$ cat src/rtl/counter_seq_pkg.sv
// Shared types for the counter job sequencer: FSM state encoding, queued job record
// and the default counter width the job record is sized for.
// No logic, no latency, no backpressure; types only.
package counter_seq_pkg;

    // Width of the counter being sequenced; job_t fields are sized from this.
    localparam int CNT_W_DEF = 4;

    typedef enum logic [2:0] {
        IDLE = 3'd0,
        LOAD = 3'd1,
        RUN  = 3'd2,
        DONE = 3'd3,
        ERR  = 3'd4
    } seq_state_e;

    // One counting job: load start_val, count in direction up until end_val.
    typedef struct packed {
        logic [CNT_W_DEF-1:0] start_val;
        logic [CNT_W_DEF-1:0] end_val;
        logic                 up;
    } job_t;

endpackage

$ cat src/rtl/counter_seq_fifo.sv
// Synchronous FIFO of job_t records; head is the oldest entry, shown combinationally.
// Latency: a pushed entry is visible on head/empty the cycle after the push edge.
// Backpressure: push is ignored while full (even with a same-cycle pop); pop ignored while empty.
//
// Ports: clk, rst_n (async active-low), push/push_data, pop, head, full, empty,
//        level (entries held, 0..DEPTH).
module counter_seq_fifo
    import counter_seq_pkg::*;
#(
    parameter int DEPTH = 4          // power of two, >= 2
) (
    input  logic                     clk,
    input  logic                     rst_n,
    input  logic                     push,
    input  job_t                     push_data,
    input  logic                     pop,
    output job_t                     head,
    output logic                     full,
    output logic                     empty,
    output logic [$clog2(DEPTH):0]   level
);

    localparam int AW = $clog2(DEPTH);

    job_t            mem [DEPTH];
    logic [AW-1:0]   wr_ptr;
    logic [AW-1:0]   rd_ptr;
    logic [AW:0]     cnt;
    logic            do_push;
    logic            do_pop;

    // Full is judged on the current count only, so a pop in the same cycle
    // never frees a slot for a simultaneous push.
    assign do_push = push && !full;
    assign do_pop  = pop && !empty;

    always_ff @(posedge clk or negedge rst_n) begin
        if (!rst_n) begin
            wr_ptr <= '0;
            rd_ptr <= '0;
            cnt    <= '0;
        end else begin
            if (do_push) begin
                wr_ptr <= wr_ptr + 1'b1;
            end
            if (do_pop) begin
                rd_ptr <= rd_ptr + 1'b1;
            end
            case ({do_push, do_pop})
                2'b10:   cnt <= cnt + 1'b1;
                2'b01:   cnt <= cnt - 1'b1;
                default: cnt <= cnt;
            endcase
        end
    end

    // Storage needs no reset: entries are only read once counted in.
    always_ff @(posedge clk) begin
        if (do_push) begin
            mem[wr_ptr] <= push_data;
        end
    end

    assign head  = mem[rd_ptr];
    assign full  = (cnt == (AW+1)'(DEPTH));
    assign empty = (cnt == '0);
    assign level = cnt;

endmodule

$ cat src/rtl/counter_job_sequencer.sv
// Queues {start,end,dir} jobs and runs them one at a time on an external up/down counter,
// pulsing done on reaching end and err when the watchdog (or optional abort) drops a job.
// Latency: LOAD starts one edge after the accepting edge; done/err pulse one cycle after match/timeout.
// Backpressure: job_ready = queue not full; pushes are refused while full, even during a pop.
//
// Ports: CLK, reset (async, active-low); job_valid/job_ready/job_start/job_end/job_up (command side);
//        cnt_value in, cnt_load/cnt_load_en/cnt_chnge/cnt_en/cnt_reset out (counter side);
//        busy, done, err, jobs_done (status).
// Build option: define COUNTER_SEQ_ABORT_EN to add the `abort` input, which forces a running
//               or loading job into ERR on the next edge.
module counter_job_sequencer
    import counter_seq_pkg::*;
#(
    parameter int CNT_W      = CNT_W_DEF,  // must match CNT_W_DEF, which sizes job_t
    parameter int FIFO_DEPTH = 4,
    parameter int TIMEOUT    = 32          // must exceed 2**CNT_W so any reachable end is met
) (
    input  logic             CLK,
    input  logic             reset,
    input  logic             job_valid,
    output logic             job_ready,
    input  logic [CNT_W-1:0] job_start,
    input  logic [CNT_W-1:0] job_end,
    input  logic             job_up,
    input  logic [CNT_W-1:0] cnt_value,
`ifdef COUNTER_SEQ_ABORT_EN
    input  logic             abort,
`endif
    output logic [CNT_W-1:0] cnt_load,
    output logic             cnt_load_en,
    output logic             cnt_chnge,
    output logic             cnt_en,
    output logic             cnt_reset,
    output logic             busy,
    output logic             done,
    output logic             err,
    output logic [7:0]       jobs_done
);

    localparam int TW = $clog2(TIMEOUT);
    localparam int LW = $clog2(FIFO_DEPTH) + 1;
    localparam logic [TW-1:0] TIMER_LAST = TW'(TIMEOUT - 1);

    seq_state_e  state;
    seq_state_e  state_nxt;
    logic [TW-1:0] timer;
    logic        dir_q;       // direction of the most recently loaded job
    logic [7:0]  done_cnt;

    job_t        q_in;
    job_t        head;
    logic        q_full;
    logic        q_empty;
    logic [LW-1:0] q_level;
    logic        q_push;
    logic        q_pop;

    logic        abort_req;
    logic        end_hit;
    logic        more_queued;

`ifdef COUNTER_SEQ_ABORT_EN
    assign abort_req = abort;
`else
    assign abort_req = 1'b0;
`endif

    // ------------------------------------------------------------------
    // Job queue. The job being executed stays at the head until DONE/ERR.
    // ------------------------------------------------------------------
    assign q_in.start_val = job_start;
    assign q_in.end_val   = job_end;
    assign q_in.up        = job_up;

    assign job_ready = !q_full;
    assign q_push    = job_valid && job_ready;
    assign q_pop     = (state == DONE) || (state == ERR);

    counter_seq_fifo #(
        .DEPTH     (FIFO_DEPTH)
    ) u_fifo (
        .clk       (CLK),
        .rst_n     (reset),
        .push      (q_push),
        .push_data (q_in),
        .pop       (q_pop),
        .head      (head),
        .full      (q_full),
        .empty     (q_empty),
        .level     (q_level)
    );

    // ------------------------------------------------------------------
    // Sequencing FSM
    // ------------------------------------------------------------------
    assign end_hit = (cnt_value == head.end_val);

    // In DONE/ERR the head is the finishing job; a second entry means the
    // next job can be loaded straight away without passing through IDLE.
    assign more_queued = (q_level > LW'(1));

    always_comb begin
        state_nxt = state;
        case (state)
            IDLE: begin
                if (!q_empty) begin
                    state_nxt = LOAD;
                end
            end
            LOAD: begin
                if (abort_req) begin
                    state_nxt = ERR;
                end else if (head.start_val == head.end_val) begin
                    state_nxt = DONE;
                end else begin
                    state_nxt = RUN;
                end
            end
            RUN: begin
                if (abort_req) begin
                    state_nxt = ERR;
                end else if (end_hit) begin
                    state_nxt = DONE;
                end else if (timer == TIMER_LAST) begin
                    state_nxt = ERR;
                end
            end
            DONE, ERR: begin
                state_nxt = more_queued ? LOAD : IDLE;
            end
            default: begin
                state_nxt = IDLE;
            end
        endcase
    end

    always_ff @(posedge CLK or negedge reset) begin
        if (!reset) begin
            state <= IDLE;
        end else begin
            state <= state_nxt;
        end
    end

    // Watchdog: counts RUN cycles; cleared on every load so each job gets a full budget.
    always_ff @(posedge CLK or negedge reset) begin
        if (!reset) begin
            timer <= '0;
        end else if (state == LOAD) begin
            timer <= '0;
        end else if (state == RUN) begin
            timer <= timer + 1'b1;
        end
    end

    // Direction is remembered so the counter keeps the last job's direction while idle.
    always_ff @(posedge CLK or negedge reset) begin
        if (!reset) begin
            dir_q <= 1'b1;
        end else if (state == LOAD) begin
            dir_q <= head.up;
        end
    end

    // Completed-job counter, free-running modulo 256; dropped jobs do not count.
    always_ff @(posedge CLK or negedge reset) begin
        if (!reset) begin
            done_cnt <= 8'd0;
        end else if (state == DONE) begin
            done_cnt <= done_cnt + 8'd1;
        end
    end

    // ------------------------------------------------------------------
    // Counter-side controls and status, decoded from the current state.
    // ------------------------------------------------------------------
    assign cnt_load_en = (state == LOAD);
    assign cnt_load    = (state == LOAD) ? head.start_val : '0;
    assign cnt_chnge   = (state == LOAD) ? head.up : dir_q;
    // Enable drops in the very cycle the end value is seen so the counter stops on it.
    assign cnt_en      = (state == RUN) && !end_hit;
    assign cnt_reset   = (state == ERR);
    assign busy        = (state != IDLE);
    assign done        = (state == DONE);
    assign err         = (state == ERR);
    assign jobs_done   = done_cnt;

endmodule

$ cat config.mk
export PLATFORM = ihp-sg13g2
export DESIGN_NAME = counter_job_sequencer
export DESIGN_NICKNAME = d
export VERILOG_FILES = /design/src/rtl/counter_seq_pkg.sv /design/src/rtl/counter_seq_fifo.sv /design/src/rtl/counter_job_sequencer.sv
export SDC_FILE = /design/constraint.sdc
export NUM_CORES = 1
export LEC_CHECK = 0
export BUFFER_PORTS_ARGS = -buffer_cell sg13g2_buf_2
export CORE_ASPECT_RATIO = 0.8
export CORE_MARGIN = 35
export CORE_UTILIZATION = 42
export CTS_CLUSTER_SIZE = 8
export DETAILED_ROUTE_END_ITERATION = 8
export MAX_ROUTING_LAYER = Metal4
export PLACE_DENSITY = 0.69
export REMOVE_ABC_BUFFERS = 1
export SLEW_MARGIN = 15
export SYNTH_ARGS = -nofsm -noshare
export SYNTH_HDL_FRONTEND = slang
export SYNTH_SLANG_ARGS = --single-unit
$ cat constraint.sdc
create_clock -name CLK -period 3.05 [get_ports CLK]
set_clock_uncertainty 0.05 [all_clocks]
set_input_delay 0.61 -clock CLK [delete_from_list [all_inputs] [get_ports CLK]]
set_output_delay 0.61 -clock CLK [all_outputs]
set_load 0.02 [all_outputs]
---- Word-level counts from Yosys, hierarchy flattened ----
Memories as Yosys holds them, arrays and structs flattened.
Index checks and enable logic that the tools add are counted.
storage, ports and cells
  register bits after elaboration ......... 24
  memory bits (writable) .................. 36
  bits of input ports ..................... 16
  output and inout port bits .............. 20
  word-level logic and storage cells ...... 55
  memories ................................ 1
memories
  name        depth  bits a word  rd ports  clocked after memory_dff  write ports  line                    RTL
  u_fifo.mem  4      9            1         0                         1            counter_seq_fifo.sv:25  job_t mem [DEPTH];
operators by class
  add/subtract/negate cells ............... 6
  order comparisons ....................... 1
  equal/unequal tests ..................... 12
  multiplexer cells ....................... 13
  reductions and logical operators ........ 15
operators by type and width
  operator             count
  $pmux 3 s4           1
  $mux 5               2
  $mux 3               3
  $add 8x1->8 const B  1
  $eq 4x4->1           2
  $eq 3x2->1 const B   2
  $eq 3x3->1 const B   2
  $logic_not 3->1      2
  $pmux 3 s2           1
  $add 5x1->5 const B  1
  $eq 5x5->1 const B   1
  $mux 1               5
  $add 2x1->2 const B  2
  $logic_and 1x1->1    4
  $mux 4               1
  $reduce_bool 2->1    2
  $add 3x1->3 const B  1
  $eq 3x1->1 const B   1
  $gt 3x1->1 const B   1
  $logic_not 1->1      3
  $ne 3x3->1 const B   1
  $reduce_bool 3->1    1
  $sub 3x1->3 const B  1
  $eq 2x1->1 const B   1
  other kinds (5)      5

---- Logic depth before layout (Yosys ltp) ----
Gate-level depths: netlist (run 1).
  word-level depth ........................ 6
  depth in mapped cells ................... 7
  gate-level depth less buffers ........... 6

---- Cells and area by module ----
Synthesis (run 1) repeated with hierarchy kept, for this count alone.
second synthesis, totals
  cell total of the unflattened synthesis .. 256
  area, all modules ....................... 5,561.0 um2
modules (own cells, without submodules)
  module                 instances  cells each  area an instance (um2)  sequential area each (um2)
  counter_seq_fifo       1          137         3,708.6                 2,106.5
  counter_job_sequencer  1          119         1,852.4                 832.8

---- Worst setup path after synthesis (run 1) ----
Ideal clock, no wire load.
  path kind ............................... input to output
  start point ............................. in cnt_value[2]
  end point ............................... out cnt_en
  arrival ................................. 1,057 ps
  required time ........................... 2,390 ps
  slack ................................... 1,333 ps
  stages on the path ...................... 4
  path through ............................ xor2_1 -> nor4_2 -> nand3b_1 -> inv_2
on the way
  cells in the longest elaborated chain, start to end .. 3
ends and longest elaborated chain
  what               line                          RTL
  from (decl)        counter_job_sequencer.sv:25   input logic [CNT_W-1:0] cnt_value,
  $eq 4x4->1         counter_job_sequencer.sv:96   assign end_hit = (cnt_value == head.end_val);
  $logic_not 1->1    counter_job_sequencer.sv:181  assign cnt_en = (state == RUN) && !end_hit;
  $logic_and 1x1->1  counter_job_sequencer.sv:181
  to (decl)          counter_job_sequencer.sv:32   output logic cnt_en,
Every way passes these cells.

---- Final worst setup path (run 1) ----
  start point ............................. reg u_fifo.rd_ptr[0]
  end point ............................... out cnt_en
on the way
  cells in the longest elaborated chain, start to end .. 4
ends and longest elaborated chain
  what                    line                          RTL
  from (decl)             counter_seq_fifo.sv:27        logic [AW-1:0] rd_ptr;
  from (signal assigned)  counter_seq_fifo.sv:47        rd_ptr <= rd_ptr + 1'b1;
  $mem_v2 4x9             -
  $eq 4x4->1              counter_job_sequencer.sv:96
  $logic_not 1->1         counter_job_sequencer.sv:181
  $logic_and 1x1->1       counter_job_sequencer.sv:181
Every way passes these cells.

==> run metrics, run 1 <==
largest net degree at the start of global routing=17; fmax=393 MHz; Netlist cell types=30; drt total wl=9.17 mm; Worst Setup Start Kind=register; failing checks=fanout limit; Metal4 wire len=105 um; Metal2 usage=8.90%; Max Slew Vio Count=0; fill cell count=681; Metal3 Usage GRT=6.71%; YS warnings=1; crit-path max cell delay=0.33 ns; All-Layer GR Usage=5.36%; Clock Sinks=60; Multi-input gate area=2240 um2; chip height=171 um; Skew-Pair Late Insertion Delay=0.33 ns; critical path required time=2.39 ns; ys flop type=dfrbpq_1; post-route ant nets=0; drt pass-1 iters=6; max-fanout violation count=1; post-CTS setup buffer count=0; port bufs=35; vias in the first global route=2188; total negative slack=0 ns; Hold Path Origin=jobs_done[7]; Synth Area per Inst=22.0 um2; worst setup path class=register to output pin; Inserted Clock Buffers=17; Starting DRT DRC Count=97; HPWL Detailed=6.96 mm; H-tree levels=4; Layout area overhead=17.7%; Tightest Pin Transition=0.608 ns; Initial Util=43.4%; Worst-path clk slew=0.03 ns; period utilization=83.5%; status=finished with violations; worst-case clock buffer depth=2; PostCTS Resize Cnt=0; RR Endpoint=state[0]; Slowest cell on crit path=mux4_1; Max Cap Viol=0; grt total ovfl=0; fin crit period=2.55 ns; Vias=1933; Tightest Hold Check Type=register to register; Post-Syn Area=5390 um2; Seq. cell area=2940 um2; VDD IR-drop max=0.00550 V; vias per cell=5.69; most frequent cell after synthesis=dfrbpq_1; Min-Delay Path Depth=1; Die ar.=33700 um2; n_diodes=0; top-area cell type share of the netlist area=54.5%; first-pass GRT wire length=14.3 mm; Metal2 WL=4.71 mm; Top Ports=36; final hold vios=0; Cell Rows=26; Die X=197 um; Worst R2R Start=u_fifo.rd_ptr[0]; Leak=419 nW; Mapped Cells=245; critical path arrival=1.89 ns; post-synthesis sequential area ratio=54.5%; top cells by count, synth=dfrbpq_1 (60), mux2_1 (36), xor2_1 (15), nand2_1 (13), o21ai_1 (12); Critical Path Sink Type=output pin; hold endpoint=jobs_done[7]; initial antenna violation count=0; post-route cell area=6340 um2; gpl congestion=0.620; R2R setup slack=1.27 ns; R2R depth=7; tapcell count=0; clock root cell=buf_4; busiest grt layer=Metal2; RSZ-0062 raised after global routing=no; CORE AREA=12400 um2; Synth area leader=dfrbpq_1; # hold bufs at CTS=0; synth top area cells=dfrbpq_1 (55%), mux2_1 (12%), mux4_1 (7.1%); CTS tree=done; power density over cell area=535 nW/um2; worst relative slew slack=75.7%; # DRC=0; # setup viols final=0; Metal3 routed WL=4.36 mm; Yosys reg bits=60; largest fanout on the critical path=7; drt wl/cell=27.0 um; Metal4 Use GR=0.0912%; # nets final=354; crit-path cells=buf_1 > mux4_1 > xor2_1 > nor4_2 > nand3b_1 > inv_2 > buf_2; placed cell area=5930 um2; share of cells above drive strength 1=16.8%
-- registers in the layout (all words and copies together), names as in the netlist --
| name | cells |
|---|---|
| u_fifo.mem | 36 |
| jobs_done | 8 |
| timer | 5 |
| state | 3 |
| u_fifo.level | 3 |
| u_fifo.rd_ptr | 2 |
| u_fifo.wr_ptr | 2 |
| dir_q | 1 |
-- per-layer routing --
metal / vias up / part of all wire [%]
Metal1: 1066 / -
Metal2: 845 / 51
Metal3: 22 / 47
Metal4: 0 / 1.1
Metal5: - / 0
-- kinds of logic (layout without fill, tap and decap cells) --
logic type | count (synthesis) | after routing | share of synthesized area [%]
flops | 60 | 60 | 54.5
mux | 46 | 46 | 19.2
xor+xnor | 25 | 25 | 6.73
other cells | 1 | 36 | 0.135
compound gates | 30 | 30 | 5.42
simple gates | 60 | 60 | 10.2
buf+inv | 23 | 83 | 3.80
-- metrics by stage --
step           std cells  hold WS, ns  setup slack [ns]  util [%]  power [mW]
6_report             340        0.234             0.504      51.1        3.40
3_3_place_gp         319        0.219             0.896      47.8        2.78
4_1_cts              340        0.239             0.489      51.1        3.43
2_1_floorplan        269        0.232              1.16         -        2.50
5_1_grt              340        0.253             0.398      51.1        3.58
3_5_place_dp         319        0.229             0.838      47.8        2.80
-- power breakdown --
part           internal, mW  switching [mW]
sequential             1.56           0.182
clock                 0.398           0.226
combinational         0.575           0.455
-- cell usage in the layout, fill, tap and decap left out, drive strengths merged --
cell type  count
buf           67
dfrbpq        60
mux2          36
tiehi         36
inv           16
xor2          15
nand2         13
o21ai         12
a21oi         11
mux4          10
xnor2         10
nor2          10
nor3           9
nand2b         6
and2           6
a22oi          5
nand3          4
nand3b         3
nor2b          3
and3           3
or2            2
a221oi         2
nor4           1
-- how the worst max path moves through the flow --
stage                           startpoint     end  slack (ns)  cells after the start
after global placement    u_fifo.rd_ptr[0]  cnt_en        0.90                      7
after detailed placement  u_fifo.rd_ptr[0]  cnt_en        0.84                      7
after floorplan           u_fifo.rd_ptr[0]  cnt_en        1.16                      5
after CTS                 u_fifo.rd_ptr[0]  cnt_en        0.49                      7
final                     u_fifo.rd_ptr[0]  cnt_en        0.50                      7
after global routing      u_fifo.rd_ptr[0]  cnt_en        0.40                      7
-- critical path: cells and delay by family, from the launching register on --
family	cells	cell delay, ns
xor+xnor	1	0.12
mux	1	0.33
buf+inv	3	0.45
simple gates	2	0.35
flops	1	0.31
-- final cells by class --
type	count	share of cell area [%]
Timing Repair Buffer	50	6.72
Clock inverter	4	0.343
Multi-Input combinational cell	161	35.3
Clock buffer	17	6.18
Tie cell	36	4.12
Sequential cell	60	46.3
Inverter	12	1.06
Note: power is estimated with default switching activity, not from simulation.
==> run 2, diff against run 1 <==
Settings changed: PLACE_DENSITY 0.69 to 0.71.
Clock period 3.05 ns to 2.2 ns, I/O delays scaled along.
==> run 2 against run 1 <==
Net effect:
- the flow still finishes with violations (fanout limit)
- first-iteration DRC count up 7.2%
- setup slack worse by 0.41 ns
- non-clock buffer count rose by 5
- core utilization is 0.53 points higher
- sequential power rose by 40%
- critical path depth stayed put
- highest routed layer unchanged
==> run metrics, run 2 (synthesis results as in run 1) <==
status=finished with violations; failing checks=fanout limit; Seq. cell area=2940 um2; first-pass GRT wire length=14.5 mm; Skew-Pair Late Insertion Delay=0.33 ns; Leak=411 nW; share of cells above drive strength 1=18.0%; max-fanout violation count=1; chip height=171 um; # DRC=0; Min-Delay Path Depth=1; commonest non-fill, non-tap cell in the layout=dfrbpq_1; crit-path max cell delay=0.27 ns; Max Slew Vio Count=0; Critical Path Sink Type=output pin; vias per cell=5.82; Metal3 routed WL=4.18 mm; CTS tree=done; Die ar.=33700 um2; Multi-input gate area=2240 um2; Cell Rows=26; VDD IR-drop max=0.00688 V; Metal2 WL=5.13 mm; Initial Util=43.4%; tapcell count=0; critical path required time=1.71 ns; worst-case clock buffer depth=2; Hold WS=0.233 ns; final hold vios=0; most frequent cells in the layout=dfrbpq_1 (59), buf_2 (37), mux2_1 (36), tiehi (36), buf_8 (17); RSZ-0062 raised after global routing=no; Max Cap Viol=0; Die X=197 um; drt wl/cell=27.3 um; critical path arrival=1.61 ns; fin crit period=2.10 ns; Starting DRT DRC Count=104; Inserted Clock Buffers=17; Vias=2007; Worst Setup Start Kind=register; # nets final=359; port bufs=35; RR Endpoint=state[0]; drt total wl=9.40 mm; total power draw=4.75 mW; # setup viols final=0; fill cell count=699; Hold Path Origin=jobs_done[7]; crit-path cells=buf_8 > mux4_1 > xor2_1 > nor4_2 > nand3b_1 > inv_2 > buf_2; n_diodes=0; Top Ports=36; drt pass-1 iters=4; fmax=476 MHz; Metal4 wire len=92 um; vias in the first global route=2186; period utilization=95.6%; clock root cell=buf_4; power density over cell area=742 nW/um2; # hold bufs at CTS=0; Clock Sinks=60; Worst-path clk slew=0.03 ns; post-route ant nets=0; Worst R2R Start=u_fifo.rd_ptr[0]; R2R depth=7; max FFs per register=36; H-tree levels=4; initial antenna violation count=0; grt total ovfl=0; CORE AREA=12400 um2; hold endpoint=jobs_done[7]; worst setup path class=register to output pin; gpl congestion=0.599; HPWL Detailed=7.21 mm; total negative slack=0 ns; worst relative slew slack=84.6%; Tightest Hold Check Type=register to register; All-Layer GR Usage=5.38%; Reg with most FFs=u_fifo.mem; largest net degree at the start of global routing=17; R2R setup slack=0.66 ns; Tightest Pin Transition=0.386 ns; Layout area overhead=19.0%; largest fanout on the critical path=6; Slowest cell on crit path=dfrbpq_2
==> run 2: per-layer routing <==
| layer | up-vias | share of wire (%) | track usage [%] |
|---|---|---|---|
| Metal5 | - | 0 | - |
| Metal4 | 0 | 0.98 | 0 |
| Metal3 | 27 | 44 | 6.38 |
| Metal2 | 902 | 55 | 9.47 |
| Metal1 | 1078 | - | - |
==> run 2: final cells by class <==
class,instances,share of cell area [%]
tie,36,4.08
inverter,12,1.05
clock buffer,17,6.11
timing repair buffer,55,7.64
clock inverter,4,0.340
multi-input combinational,161,34.9
sequential,60,45.9
==> run 2: timing repair <==
action,4_1_cts,5_1_grt
setup endpoints to repair,1,1
gates resized for setup,1,3
pin swaps,0,1
setup buffers,0,2
==> run 2: worst max-delay path: cells and delay by family, from the launching register on <==
kind / cells / cell delay (ns)
buf+inv: 3 / 0.27
simple gates: 2 / 0.38
flops: 1 / 0.27
xor+xnor: 1 / 0.12
mux: 1 / 0.25
==> run 2: power by group <==
| group | total (mW) | switching, mW | internal (mW) |
|---|---|---|---|
| Clock | 0.861 | 0.308 | 0.552 |
| Sequential | 2.44 | 0.271 | 2.17 |
| Combinational | 1.46 | 0.632 | 0.825 |
| Total | 4.75 | 1.21 | 3.54 |
==> run 2: worst max-delay path by stage <==
stage | to | start | slack [ns]
after floorplan | cnt_en | u_fifo.rd_ptr[0] | 0.48
after global placement | cnt_en | u_fifo.rd_ptr[0] | 0.36
after detailed placement | cnt_en | u_fifo.rd_ptr[0] | 0.29
after CTS | cnt_en | u_fifo.rd_ptr[1] | 0.04
after global routing | cnt_en | u_fifo.rd_ptr[0] | 0.0004
final | cnt_en | u_fifo.rd_ptr[0] | 0.1
==> run 2: metrics by stage <==
| stage | setup slack [ns] | util, % | std cells | cell area, um2 |
|---|---|---|---|---|
| 2_1_floorplan | 0.476 | - | 269 | 5500 |
| 6_report | 0.0972 | 51.7 | 345 | 6410 |
| 3_5_place_dp | 0.294 | 48.1 | 322 | 5960 |
| 3_3_place_gp | 0.363 | 48.1 | 322 | 5960 |
| 4_1_cts | 0.0399 | 51.4 | 343 | 6380 |
| 5_1_grt | 0.000414 | 51.7 | 345 | 6410 |
==> run 3, diff against run 2 <==
Settings changed: ABC_AREA set to 1.
==> run 3 against run 2 <==
Net effect:
- the run still ends with fanout limit unresolved
- routed wire length increased by 1.5%
- via count increased by 20%
- maximum frequency increased by 4.4%
- final area decreased by 0.62%
- setup slack improved by 0.090 ns
- cell count increased by 30%
- sequential power decreased by 5%
- sequential cell count unchanged
- critical path depth increased by 4
- critical path type unchanged
- critical endpoint unchanged
==> run metrics, run 3 <==
Worst setup endpoint=cnt_en; All-Layer GR Usage=5.39%; critical path required time=1.71 ns; worst-case clock buffer depth=2; post-synthesis sequential area ratio=54.2%; crit-path max cell delay=0.23 ns; Max Slew Vio Count=0; Layout area overhead=17.5%; Skew-Pair Late Insertion Delay=0.33 ns; mux cell area share after synthesis=0%; Inserted Clock Buffers=17; Worst Setup Start Kind=register; Tightest Hold Check Type=register to register; worst relative slew slack=86.3%; RR Endpoint=u_fifo.mem[3][7]; first-pass GRT wire length=14.8 mm; top cells by count, synth=nand2_1 (91), dfrbpq_1 (60), o21ai_1 (51), inv_1 (38), nor2_1 (28); Cells after DPL=428; top-area cell type share of the netlist area=54.2%; Vias=2418; xor/xnor share of the synthesized area=4.02%; Clock Sinks=60; drt pass-1 iters=4; initial antenna violation count=0; Critical Path Sink Type=output pin; PostCTS Resize Cnt=0; H-tree levels=4; HPWL Detailed=7.70 mm; ys flop type=dfrbpq_1; Worst path depth=11; Netlist cell types=26; # nets final=463; post-CTS setup buffer count=0; synth top area cells=dfrbpq_1 (54%), nand2_1 (12%), o21ai_1 (8.5%); # setup viols final=0; fin crit period=2.01 ns; n_diodes=0; clock root cell=buf_4; max-fanout violation count=1; Die X=197 um; period utilization=91.5%; most used cell, CP=nand2_1; total power draw=4.46 mW; Worst R2R Start=u_fifo.level[1]; largest net degree at the start of global routing=17; crit-path cells=buf_4 > buf_2 > nand2_1 > nand3_1 > nand2_1 > xnor2_1 > nor2_1 > nand2_1 > nand2_1 > inv_1 > buf_2; Cell Count, Final, Fillers Out=449; CTS tree=done; CP startpoint=u_fifo.rd_ptr[0]; Tightest Pin Transition=0.344 ns; drt total wl=9.55 mm; R2R depth=7; CP delay by family, top=simple AND/OR/NAND/NOR gates; utilization after layout=51.2%; R2R setup slack=0.70 ns; Post-Syn Area=5420 um2; # hold bufs at CTS=0; total negative slack=0 ns; failing checks=fanout limit; share of cells above drive strength 1=13.8%; status=finished with violations; Reg with most FFs=u_fifo.mem; Yosys reg bits=60; largest fanout on the critical path=8; Initial Util=43.5%; largest family of logic cells by synthesized area=simple AND/OR/NAND/NOR gates; port bufs=35; RSZ-0062 raised after global routing=no; fmax=497 MHz; post-route ant nets=0; vias per cell=5.39; critical path arrival=1.52 ns; power density over cell area=701 nW/um2; Mapped Cells=353; Top Ports=36; Leak=412 nW; Synth Area per Inst=15.4 um2; max FFs per register=36; most frequent cells in the layout=nand2_1 (91), dfrbpq_1 (60), o21ai_1 (51); vias in the first global route=2402; Synth area leader=dfrbpq_1; most frequent cell after synthesis=nand2_1; Die ar.=33800 um2; simple-gate share of the synthesized area=22.6%; Max Cap Viol=0; worst setup path class=register to output pin; commonest non-fill, non-tap cell in the layout=nand2_1; CORE AREA=12500 um2; Worst-path clk slew=0.03 ns; # DRC=0; YS warnings=1; Compound-Gate Fraction of Synth Area=11.5%; tapcell count=0; Slowest cell on crit path=dfrbpq_1; final hold vios=0; gpl congestion=0.583; CP bufs+invs=4; Starting DRT DRC Count=109; Cell Rows=26; VDD IR-drop max=0.0145 V; grt total ovfl=0; chip height=172 um; drt wl/cell=21.3 um
## run 3: worst min path at each step
stage / from / endpoint / slack [ns] / depth (start not counted)
after global routing: reset / jobs_done[0] / 0.24 / 1
after detailed placement: timer[2] / timer[2] / 0.23 / 2
after global placement: jobs_done[7] / jobs_done[7] / 0.22 / 1
final: jobs_done[7] / jobs_done[7] / 0.24 / 1
after CTS: timer[2] / timer[2] / 0.24 / 2
after floorplan: timer[2] / timer[2] / 0.21 / 2
## run 3: routing by layer
layer	GRT usage (%)	wire length (um)
Metal5	-	0
Metal2	9.85	5330
Metal3	6.11	4020
Metal4	0.0130	196
## run 3: layout make-up
class | instances | area (um2)
sequential | 60 | 2940
clock buffer | 17 | 392
inverter | 40 | 227
timing repair buffer | 53 | 466
tie | 36 | 261
clock inverter | 4 | 21.8
multi-input combinational | 239 | 2060
fill | 722 | 6080
## run 3: worst reg2reg max path, stage by stage (launching register included)
cell and delay, ns:
dfrbpq_1 0.22, nor2_1 0.11, nand2_1 0.07, nand2_1 0.13, inv_1 0.13, nand3_1 0.33, buf_1 0.22, o21ai_1 0.11
## run 3: power breakdown
| part | internal [mW] | switching [mW] | total, mW |
|---|---|---|---|
| clock network | 0.553 | 0.313 | 0.866 |
| registers | 2.12 | 0.192 | 2.31 |
| logic | 0.503 | 0.787 | 1.29 |
| total | 3.17 | 1.29 | 4.46 |
## run 3: per-stage QoR
stage	setup slack (ns)	hold slack, ns	cell area [um2]
after floorplan	0.572	0.212	5490
after global placement	0.465	0.218	5940
after detailed placement	0.396	0.231	5940
after CTS	0.0469	0.240	6360
after global routing	0.00354	0.239	6370
final	0.187	0.236	6370
## run 3: kinds of logic after synthesis
family,count (synthesis)
buffers and inverters,53
flip-flops,60
XOR/XNOR,15
other,1
AND/OR/NAND/NOR,156
AO/OA/AOI/OAI,68
